$ cat config.mk
export PLATFORM = asap7
export DESIGN_NAME = ahb_decoder_resp_mux
export DESIGN_NICKNAME = d
export VERILOG_FILES = /design/src/rtl/ahb_decoder_resp_mux.sv
export SDC_FILE = /design/constraint.sdc
export NUM_CORES = 1
export LEC_CHECK = 0
export BUFFER_PORTS_ARGS = -buffer_cell BUFx2_ASAP7_75t_R
export CAP_MARGIN = 10
export CORE_MARGIN = 2
export CORE_UTILIZATION = 39
export CORNER = WC
export CTS_CLUSTER_SIZE = 25
export DETAILED_ROUTE_END_ITERATION = 8
export PLACE_DENSITY_LB_ADDON = 0.15
export SLEW_MARGIN = 15
export SYNTH_ARGS = -nofsm -noshare
export SYNTH_HDL_FRONTEND = slang
export SYNTH_SLANG_ARGS = --single-unit
$ cat constraint.sdc
# times in ps, capacitances in fF
create_clock -name hclk -period 400 [get_ports hclk]
set_input_delay 20 -clock hclk [delete_from_list [all_inputs] [get_ports hclk]]
set_output_delay 20 -clock hclk [all_outputs]
set_load 1 [all_outputs]
$ cat src/rtl/ahb_decoder_resp_mux.sv
// AHB address decoder and slave-response multiplexer with a built-in default
// slave (two-cycle ERROR for unmapped space) and a stalled-slave watchdog.
module ahb_decoder_resp_mux #(
    parameter int unsigned DW      = 32,
    parameter int unsigned TIMEOUT = 16
) (
    input  logic            hclk,
    input  logic            hreset,
    input  logic [31:0]     haddr_mux_out,
    input  logic [1:0]      htrans,
    input  logic [3*DW-1:0] hrdata_s,
    input  logic [2:0]      hready_s,
    input  logic [5:0]      hresp_s,
    output logic [2:0]      hsel,
    output logic [DW-1:0]   hrdata,
    output logic            hready,
    output logic [1:0]      hresp
);

    localparam int unsigned WDOG_W    = 5;
    localparam logic [WDOG_W-1:0] WDOG_LAST =
        (TIMEOUT == 0) ? '0 : WDOG_W'(TIMEOUT - 1);
    localparam logic [1:0] RESP_OKAY  = 2'b00;
    localparam logic [1:0] RESP_ERROR = 2'b01;

    typedef enum logic [2:0] {
        DSEL_NONE, DSEL_S0, DSEL_S1, DSEL_S2, DSEL_DEF
    } dsel_t;

    typedef enum logic [1:0] {
        ERR_IDLE, ERR_ERR1, ERR_ERR2
    } err_t;

    dsel_t             dsel;
    dsel_t             addr_tgt;
    err_t              err;
    logic [WDOG_W-1:0] wdog;

    logic              slv_active;
    logic              slv_hready;
    logic [1:0]        slv_hresp;
    logic [DW-1:0]     slv_rdata;
    logic              load_def;
    logic              wdog_fire;

    // Only the region bits of the address and the NONSEQ/SEQ bit matter here.
    logic unused_ok;
    assign unused_ok = ^{haddr_mux_out[29:0], htrans[0]};

    // Address-phase decode; deliberately not qualified by htrans.
    always_comb begin
        hsel     = 3'b000;
        addr_tgt = DSEL_DEF;
        case (haddr_mux_out[31:30])
            2'b00: begin hsel = 3'b001; addr_tgt = DSEL_S0; end
            2'b01: begin hsel = 3'b010; addr_tgt = DSEL_S1; end
            2'b10: begin hsel = 3'b100; addr_tgt = DSEL_S2; end
            default: ;
        endcase
    end

    // Response of the slave owning the current data phase.
    always_comb begin
        slv_active = 1'b0;
        slv_hready = 1'b1;
        slv_hresp  = RESP_OKAY;
        slv_rdata  = '0;
        case (dsel)
            DSEL_S0: begin
                slv_active = 1'b1;
                slv_hready = hready_s[0];
                slv_hresp  = hresp_s[1:0];
                slv_rdata  = hrdata_s[0*DW +: DW];
            end
            DSEL_S1: begin
                slv_active = 1'b1;
                slv_hready = hready_s[1];
                slv_hresp  = hresp_s[3:2];
                slv_rdata  = hrdata_s[1*DW +: DW];
            end
            DSEL_S2: begin
                slv_active = 1'b1;
                slv_hready = hready_s[2];
                slv_hresp  = hresp_s[5:4];
                slv_rdata  = hrdata_s[2*DW +: DW];
            end
            default: ;
        endcase
    end

    // The error sequence overrides whatever the data-phase select points at.
    always_comb begin
        hrdata = '0;
        hready = 1'b1;
        hresp  = RESP_OKAY;
        case (err)
            ERR_ERR1: begin
                hready = 1'b0;
                hresp  = RESP_ERROR;
            end
            ERR_ERR2: hresp = RESP_ERROR;
            default: begin
                if (slv_active) begin
                    hrdata = slv_rdata;
                    hready = slv_hready;
                    hresp  = slv_hresp;
                end
            end
        endcase
    end

    assign load_def  = hready && htrans[1] && (addr_tgt == DSEL_DEF);
    // A slave raising hready in the firing cycle wins over the watchdog.
    assign wdog_fire = (TIMEOUT != 0) && (err == ERR_IDLE) && slv_active &&
                       !slv_hready && (wdog == WDOG_LAST);

    always_ff @(posedge hclk) begin
        if (hreset) begin
            dsel <= DSEL_NONE;
            err  <= ERR_IDLE;
            wdog <= '0;
        end else begin
            if (hready) begin
                dsel <= htrans[1] ? addr_tgt : DSEL_NONE;
            end

            case (err)
                ERR_IDLE: if (wdog_fire || load_def) err <= ERR_ERR1;
                ERR_ERR1: err <= ERR_ERR2;
                ERR_ERR2: err <= load_def ? ERR_ERR1 : ERR_IDLE;
                default:  err <= ERR_IDLE;
            endcase

            if (hready || !slv_active || (err != ERR_IDLE)) begin
                wdog <= '0;
            end else begin
                wdog <= wdog + WDOG_W'(1);
            end
        end
    end

endmodule

==> qor.yml, run 1 <==
clk_pin_slew_ps: 33
grtUsagem2_pct: 16.4
antenna_left: 0
post-route-period-util_pct: 105
area_growth_pct: 63.9
final_util_pct: 67.8
core_sq_um: 55.5
power.total_w: 0.000105
grt_max_degree: 34
drt_iter0_markers: 83
slowest_stage: "DFFHQNx2"
violations: "setup timing"
grt_pass1_vias: 2499
busiest_layer: "M2"
rsz0062_at_grt: "true"
io_pins: 179
synthesis.area_sq_um: 22.9
multi_input_area_sq_um: 19.1
cts_buffer_depth: 2
p_leak_nw: 567
setup_viol: 35
dp.final_hpwl_um: 711
worstPathCellList: "BUFx6f -> BUFx12f -> AND2x2 -> AO21x1 -> AO21x1 -> NAND2x1 -> NAND2x1 -> BUFx3"
grt_usage_pct: 7.65
htreeDepth: 1
die_width_um: 11.7
ys_ff_latch: 10
syn-num-nets: 362
regArea_sq_um: 2.93
ys_seq_area_share_pct: 12.7
power_density_nw_per_um2: 2800
synth_top_area_share_pct: 29.0
grt_overflow: 0
cts-root-buf: "BUFx2"
slew_violations: 0
fill_cells: 336
insertion_delay_ps: 59
max_stage_delay_ps: 100
grt_util_m4_pct: 4.90
finalHoldViolCount: 0
m3_usage_pct: 11.8
drt_drc_violations_left: 0
rows: 27
yosysTopAreaCell: "AND2x2"
required_ps: 380
hold_class: "in2reg"
status: "complete, but fails checks"
numCtsBuffers: 3
critPathLaunchType: "register"
final.min_clock_period_ps: 419
end_kind: "primary output"
wirelength_um: 917
viasPerCell: 6.30
syn_avg_cell_area_sq_um: 0.104
crit_arrival_ps: 399
drive_above_1_share_pct: 71.2
dieHeight_um: 11.7
synth.distinct_cells: 23
dieArea_sq_um: 136
grt_pass1_wl_um: 1340
initial_core_util_pct: 41.3
worstPathMaxFanout: 8
clock_sinks: 10
gp_congestion: 0.532
port_buffers: 147
timing.final.ws_setup_ps: -18.8
worstSetupPathType: "reg2out"
ys_top_cells_by_area: "AND2x2 (29%), AO22x1 (19%), AO21x1 (13%), DFFHQNx1 (13%), BUFx2 (5.1%)"
route.detailed.wl_per_inst_um: 2.16
clock.fmax_mhz: 2390
ir_drop_v: 0.000759
cts_tree: "built"
worst_pin_slew_ps: 92.3
skew_ps: 4.02
firstDrtPassIters: 2
syn_inst: 221
drv_cap: 0
nets: 513
dr_total_vias: 2677
n_antenna_cell: 0
slew_headroom_pct: 71.2
yosysWarnings: 1
==> layout by cell type, fill, tap and decap left out, types with 2 or more instances in the layout <==
master    count
BUFx2       141
AND2x2       63
AO21x1       35
AO22x1       33
BUFx3        16
AND2x4       13
DFFHQNx1      9
INVx1         8
AND3x1        8
NAND2x1       5
OA211x2       5
NOR2x1        4
BUFx6f        4
BUFx12f       4
OA21x2        3
AO21x2        3
INVx4         2
AND4x2        2
OAI21x1       2
XOR2x2        2
==> Yosys cell counts <==
library cell   n
AND2x2        76
AO21x1        35
AO22x1        33
BUFx2         16
DFFHQNx1      10
INVx1          9
AND3x1         8
NAND2x1        5
OA211x2        5
NOR2x1         4
AO21x2         3
OA21x2         3
AND4x2         2
OAI21x1        2
XOR2x2         2
AO211x2        1
AOI21x1        1
BUFx3          1
INVx4          1
OR2x2          1
OR3x1          1
OR4x1          1
XNOR2x2        1
==> state kept, by name, summed over array words and instances, names as in the netlist <==
name / cells
dsel: 3
err: 2
wdog: 5
==> power breakdown <==
group          internal, W  switching, W
Sequential       0.0000239   0.000000560
Combinational    0.0000404     0.0000218
Clock           0.00000951    0.00000849
==> layout make-up <==
class | count | share of cell area, %
multi-input cells | 184 | 50.7
repair buffers | 163 | 35.1
well taps | 54 | 4.19
flip-flops and latches | 10 | 7.79
inverters | 10 | 1.40
clock buffers | 4 | 0.891
==> metrics by stage <==
| step | setup TNS (ps) | hold slack (ps) | cells | setup slack [ps] | cell area (sq um) |
|---|---|---|---|---|---|
| floorplan | 0 | 42.5 | 221 | 41.0 | 22.9 |
| global placement | 0 | 84.2 | 413 | 21.3 | 34.7 |
| detailed placement | 0 | 85.7 | 413 | 19.2 | 34.7 |
| CTS | -493 | 16.0 | 425 | -17.0 | 37.0 |
| global route | -885 | 17.5 | 425 | -30.1 | 37.6 |
| finish | -506 | 16.3 | 425 | -18.8 | 37.6 |
==> timing repair <==
item / 4_1_cts / 5_1_grt
setup buffers: 4 / 0
gates resized for setup: 36 / 14
cloned: 4 / 0
pin swaps: 5 / 7
endpoints found under the setup margin: 35 / 35
hold buffers: 0 / 0
==> worst max-delay path: cells and delay by family (launching register included) <==
kind	cells	cell delay, ps
buf+inv	3	104
compound gates	2	65
simple gates	3	67
flops	1	100
==> layer usage <==
| metal | part of all wire [%] | wire length [um] |
|---|---|---|
| M3 | 35 | 321 |
| M7 | 0 | 0 |
| M2 | 37 | 339 |
| M5 | 11 | 103 |
| M4 | 17 | 152 |
| M6 | 0 | 0 |
==> kinds of logic after synthesis <==
group	share of synthesized area [%]
and+or+nand+nor	37.7
AOI/OAI and AO/OA	40.0
buffers and inverters	7.56
DFF	12.7
xor gates and xnor gates	2.10
==> worst paths after layout <==
path / start / end / slack (ps) / cells past startpoint
setup / recovery: dsel[1] / hresp[0] / -19 / 8
hold / removal: hreset / err[1] / 16 / 3
setup reg to reg: dsel[1] / dsel[0] / 12 / 7
hold reg to reg: wdog[3] / wdog[3] / 98 / 2
(Power assumes the default switching activity.)
==> run 2: changes to the inputs <==
Settings changed: CORE_MARGIN 2 to 0.75.
==> run 2 against run 1 <==
  * The flow still finishes with violations (setup timing)
  * Sequential cell count unchanged
  * Worst setup slack better by 6.5 ps
  * Clock power about the same
  * Critical path depth is 1 lower
  * Routed wire length shrank 26%
  * Via count down 5.0%
  * Count of clock-buffer cells in the layout unchanged
  * Worst hold slack lost 0.27 ps
  * Largest cell class unchanged
  * Largest power group unchanged
  * Highest routed layer unchanged
==> qor.yml, run 2 (synthesis gave the netlist of run 1 again) <==
rsz0062_at_grt: "true"
htreeDepth: 1
drv_cap: 0
r2r_slack_ps: 21
wirelength_um: 681
dieHeight_um: 9.17
grt_usage_pct: 9.72
end_kind: "primary output"
slew_headroom_pct: 70.6
skew_ps: 4.40
final_util_pct: 63.2
slew_violations: 0
seqPwrFrac_pct: 24.3
io_pins: 179
required_ps: 380
die_width_um: 9.17
mostFrequentLayoutCells: "BUFx2 (153), AND2x2 (71), AO21x1 (35)"
clk_pin_slew_ps: 30
finalHoldViolCount: 0
largest_reg_flops: 5
nets: 512
combinationalPowerShare_pct: 57.9
status: "complete, but fails checks"
worstPathCellList: "BUFx6f -> BUFx6f -> AND2x2 -> AO21x1 -> AO22x1 -> AND2x2 -> BUFx2"
numCtsBuffers: 3
dieArea_sq_um: 84.1
cts-root-buf: "BUFx2"
wl_m2_um: 259
gp_congestion: 0.522
clock.fmax_mhz: 2430
cts_buffer_depth: 2
worst_pin_slew_ps: 94.0
grt_pass1_vias: 2610
power.total_w: 0.000100
worstPathMaxFanout: 10
max_stage_delay_ps: 94
finalSetupTns_ps: -333
route.detailed.wl_per_inst_um: 1.60
port_buffers: 147
clock_sinks: 10
rows: 28
hold_class: "in2reg"
grt_pass1_wl_um: 1090
insertion_delay_ps: 59
firstDrtPassIters: 2
dp.final_hpwl_um: 534
routed-wl-m4_um: 82
slowest_stage: "DFFHQNx2"
cts_tree: "built"
post-route-period-util_pct: 103
clockPowerShare_pct: 17.7
power.switching_w: 0.0000291
final.min_clock_period_ps: 412
setup_viol: 34
critPathLaunchType: "register"
drt_iter0_markers: 31
power_density_nw_per_um2: 2760
drive_above_1_share_pct: 71.1
viasPerCell: 5.97
drt_drc_violations_left: 0
area_growth_pct: 58.6
n_antenna_cell: 0
final_common_cell: "BUFx2"
regMostFlops: "wdog"
worstSetupPathType: "reg2out"
fill_cells: 361
ir_drop_v: 0.000698
top_regs: "wdog (5), dsel (3), err (2)"
p_leak_nw: 519
timing.final.ws_setup_ps: -12.3
grt_max_degree: 34
p_int_w: 0.0000708
core_sq_um: 57.6
initial_core_util_pct: 39.9
violations: "setup timing"
crit_arrival_ps: 392
antenna_left: 0
dr_total_vias: 2542
hold_ws_ps: 16.0
grt_overflow: 0
swShare_pct: 29.0
wl_m3_um: 282
run 2: changes by cell type in the layout (fill, tap and decap cells not counted):
cell / change
BUFx4: -1
BUFx2: +12
INVx4: -1
BUFx6f: +2
AND2x2: +8
BUFx3: -11
BUFx12f: -4
BUFx4f: +1
INVx3: +1
AND2x4: -9
AND2x6: +1
run 2: power by group through the flow:
stage / Combinational [W] / Clock (W) / Sequential, W
global route: 0.0000613 / 0.0000189 / 0.0000245
global placement: 0.0000543 / 0 / 0.0000255
detailed placement: 0.0000547 / 0 / 0.0000255
CTS: 0.0000585 / 0.0000179 / 0.0000244
floorplan: 0.0000328 / 0 / 0.0000254
finish: 0.0000582 / 0.0000178 / 0.0000244
run 2: routing by layer:
metal	GRT usage (%)	part of all wire (%)
M4	4.27	12
M7	0	0
M5	5.18	8.2
M2	20.4	38
M3	17.7	41
M6	0	0
run 2: final timing paths:
| check | start | end | depth (start not counted) |
|---|---|---|---|
| worst max-delay path | dsel[1] | hrdata[21] | 7 |
| worst min-delay path | hreset | err[1] | 3 |
| worst max register to register | dsel[1] | wdog[2] | 6 |
| worst min register to register | wdog[3] | wdog[3] | 2 |
run 2: repair_timing:
item,4_1_cts,5_1_grt
gates resized for setup,29,0
setup endpoints to repair,35,35
pin swaps,2,0
setup buffers,4,0
cloned,2,0
hold buffers,0,0
hold endpoints to repair,0,0
run 2: critical path, delay by kind of cell (launching register included):
kind	cells	cell delay (ps)
flops	1	94
compound gates	2	70
simple gates	2	61
buf+inv	3	105
run 2: layout make-up:
class / count / area, sq um / share of cell area, %
Multi-Input combinational cell: 184 / 18.6 / 51.2
Clock buffer: 4 / 0.335 / 0.921
Tap cell: 56 / 1.63 / 4.49
Inverter: 10 / 0.510 / 1.40
Sequential cell: 10 / 2.93 / 8.05
Timing Repair Buffer: 162 / 12.4 / 34.0
run 2: through the flow:
| step | setup slack, ps | instances | instance area, sq um |
|---|---|---|---|
| finish | -12.3 | 426 | 36.4 |
| global route | -26.2 | 426 | 36.4 |
| CTS | -12.7 | 426 | 36.4 |
| detailed placement | 15.1 | 416 | 34.7 |
| global placement | 11.1 | 416 | 34.7 |
| floorplan | 41.0 | 221 | 22.9 |
==> run 3: changes to the inputs <==
Settings changed: PLACE_DENSITY from default to 0.84, PLACE_DENSITY_LB_ADDON 0.15 to default.
==> run 3 against run 2 <==
  * The flow still finishes with violations (setup timing)
  * First-iteration DRC count grew 3.2%
  * Largest power group unchanged
  * Routed wire length up 3.8%
  * Die area unchanged
  * Sequential share of layout area up 0.16 points
  * Final area decreased by 1.4%
  * Final cell count down 0.23%
  * Register-to-register slack lost 27 ps
  * Clock power about the same
  * Power is 1.3% lower
==> qor.yml, run 3 (synthesis gave the netlist of run 1 again) <==
finalNonFillerCells: 425
slew_headroom_pct: 69.9
slowest_stage: "DFFHQNx2"
p_int_w: 0.0000696
place_area_sq_um: 34.8
finalSetupTns_ps: -614
hold_buffers: 0
setup_viol: 36
drt_drc_violations_left: 0
route.detailed.wl_per_inst_um: 1.66
die_width_um: 9.17
dieArea_sq_um: 84.1
skew_ps: 4.07
critPathLaunchType: "register"
multi_input_area_sq_um: 18.4
top_regs: "wdog (5), dsel (3), err (2)"
timing.final.ws_setup_ps: -23.1
end_kind: "primary output"
htreeDepth: 1
post-place-ws_ps: 6.39
drv_cap: 0
busiest_layer: "M2"
grtUsagem2_pct: 21.3
n_antenna_cell: 0
grt_util_m4_pct: 3.55
firstDrtPassIters: 4
regArea_sq_um: 2.95
hold_ws_ps: 20.9
viasPerCell: 6.20
clock.fmax_mhz: 2360
max_stage_delay_ps: 117
dp.final_hpwl_um: 574
critPathBufInv: 2
m3_usage_pct: 18.9
mostFrequentLayoutCells: "BUFx2 (160), AND2x2 (74), AO21x1 (35)"
numCtsBuffers: 3
status: "complete, but fails checks"
slew_violations: 0
p_leak_nw: 505
initial_core_util_pct: 39.9
gp_congestion: 0.544
rr_startpoint: "dsel[1]"
regMostFlops: "wdog"
dr_total_vias: 2635
r2r-end: "wdog[2]"
whs_path_depth: 3
grt_max_degree: 34
worstPathMaxFanout: 25
rows: 28
cts_tree: "built"
dieHeight_um: 9.17
drive_above_1_share_pct: 71.3
crit_path_start: "dsel[1]"
seqPwrFrac_pct: 25.0
dp.cells: 416
largest_reg_flops: 5
clockPowerShare_pct: 17.8
post-route-period-util_pct: 106
insertion_delay_ps: 59
io_pins: 179
grt_pass1_vias: 2591
cp_top_family: "flip-flops"
final_common_cell: "BUFx2"
rsz0062_at_grt: "true"
clk_pin_slew_ps: 31
worst_pin_slew_ps: 96.4
final.min_clock_period_ps: 423
worstPathCellList: "BUFx6f -> AND2x2 -> AO21x1 -> AO22x1 -> AND2x2 -> BUFx2"
grt_usage_pct: 9.98
port_buffers: 147
ir_drop_v: 0.000844
cts-root-buf: "BUFx2"
crit_arrival_ps: 403
area_growth_pct: 56.4
finalHoldViolCount: 0
clock_sinks: 10
worstSetupPathType: "reg2out"
swShare_pct: 29.2
combinationalPowerShare_pct: 57.1
power_density_nw_per_um2: 2760
final_area_sq_um: 35.9
reg2reg_depth: 6
grt_pass1_wl_um: 1130
nets: 511
core_sq_um: 57.6
hold_class: "in2reg"
power.switching_w: 0.0000289
r2r_slack_ps: -6
cts_buffer_depth: 2
whs_endpoint: "dsel[0]"
antenna_left: 0
violations: "setup timing"
fill_cells: 357
wirelength_um: 707
path_common_cell: "AND2x2"
drt_iter0_markers: 32
required_ps: 380
grt_overflow: 0
worstHoldStart: "htrans[1]"
[run 3: worst max-delay path by stage]
stage	depth (start not counted)	to	slack, ps
2_1_floorplan	5	wdog[2]	41
3_3_place_gp	5	hresp[1]	8
3_5_place_dp	5	hresp[1]	6
4_1_cts	6	hrdata[3]	-22
5_1_grt	6	hready	-37
6_report	6	hrdata[1]	-23
[run 3: layout make-up]
cell class                      count  area share, %
Sequential cell                    10           8.21
Inverter                           10           1.38
Multi-Input combinational cell    184           51.4
Clock buffer                        4          0.935
Tap cell                           56           4.55
Timing Repair Buffer              161           33.5
[run 3: layer usage]
metal  vias to the layer above  wire length (um)
M1                        1068                 -
M2                        1268               243
M4                          77                98
M6                           0                 0
M7                           -                 0
M3                         222               306
M5                           0                59
[run 3: what timing repair did]
| item | CTS | global route |
|---|---|---|
| setup buffers | 3 | 2 |
| pin swaps | 1 | 1 |
| resized for setup | 10 | 1 |
| endpoints found under the setup margin | 35 | 41 |
[run 3: power by group through the flow]
stage | combinational [W] | sequential [W] | clock (W)
floorplan | 0.0000328 | 0.0000254 | 0
global placement | 0.0000541 | 0.0000257 | 0
detailed placement | 0.0000548 | 0.0000257 | 0
CTS | 0.0000561 | 0.0000248 | 0.0000179
global route | 0.0000594 | 0.0000248 | 0.0000188
finish | 0.0000566 | 0.0000248 | 0.0000177
[run 3: worst register-to-register path: cells and delay by family, from the launching register on]
| kind | cells | stage delay, ps |
|---|---|---|
| compound gates | 2 | 91 |
| buf+inv | 1 | 45 |
| flops | 1 | 117 |
| simple gates | 3 | 131 |
[run 3: through the flow]
stage | util, % | power (W)
final | 62.3 | 0.0000991
after global routing | 62.3 | 0.000103
after CTS | 61.9 | 0.0000988
after detailed placement | 60.4 | 0.0000805
after global placement | 60.4 | 0.0000798
after floorplan | - | 0.0000582
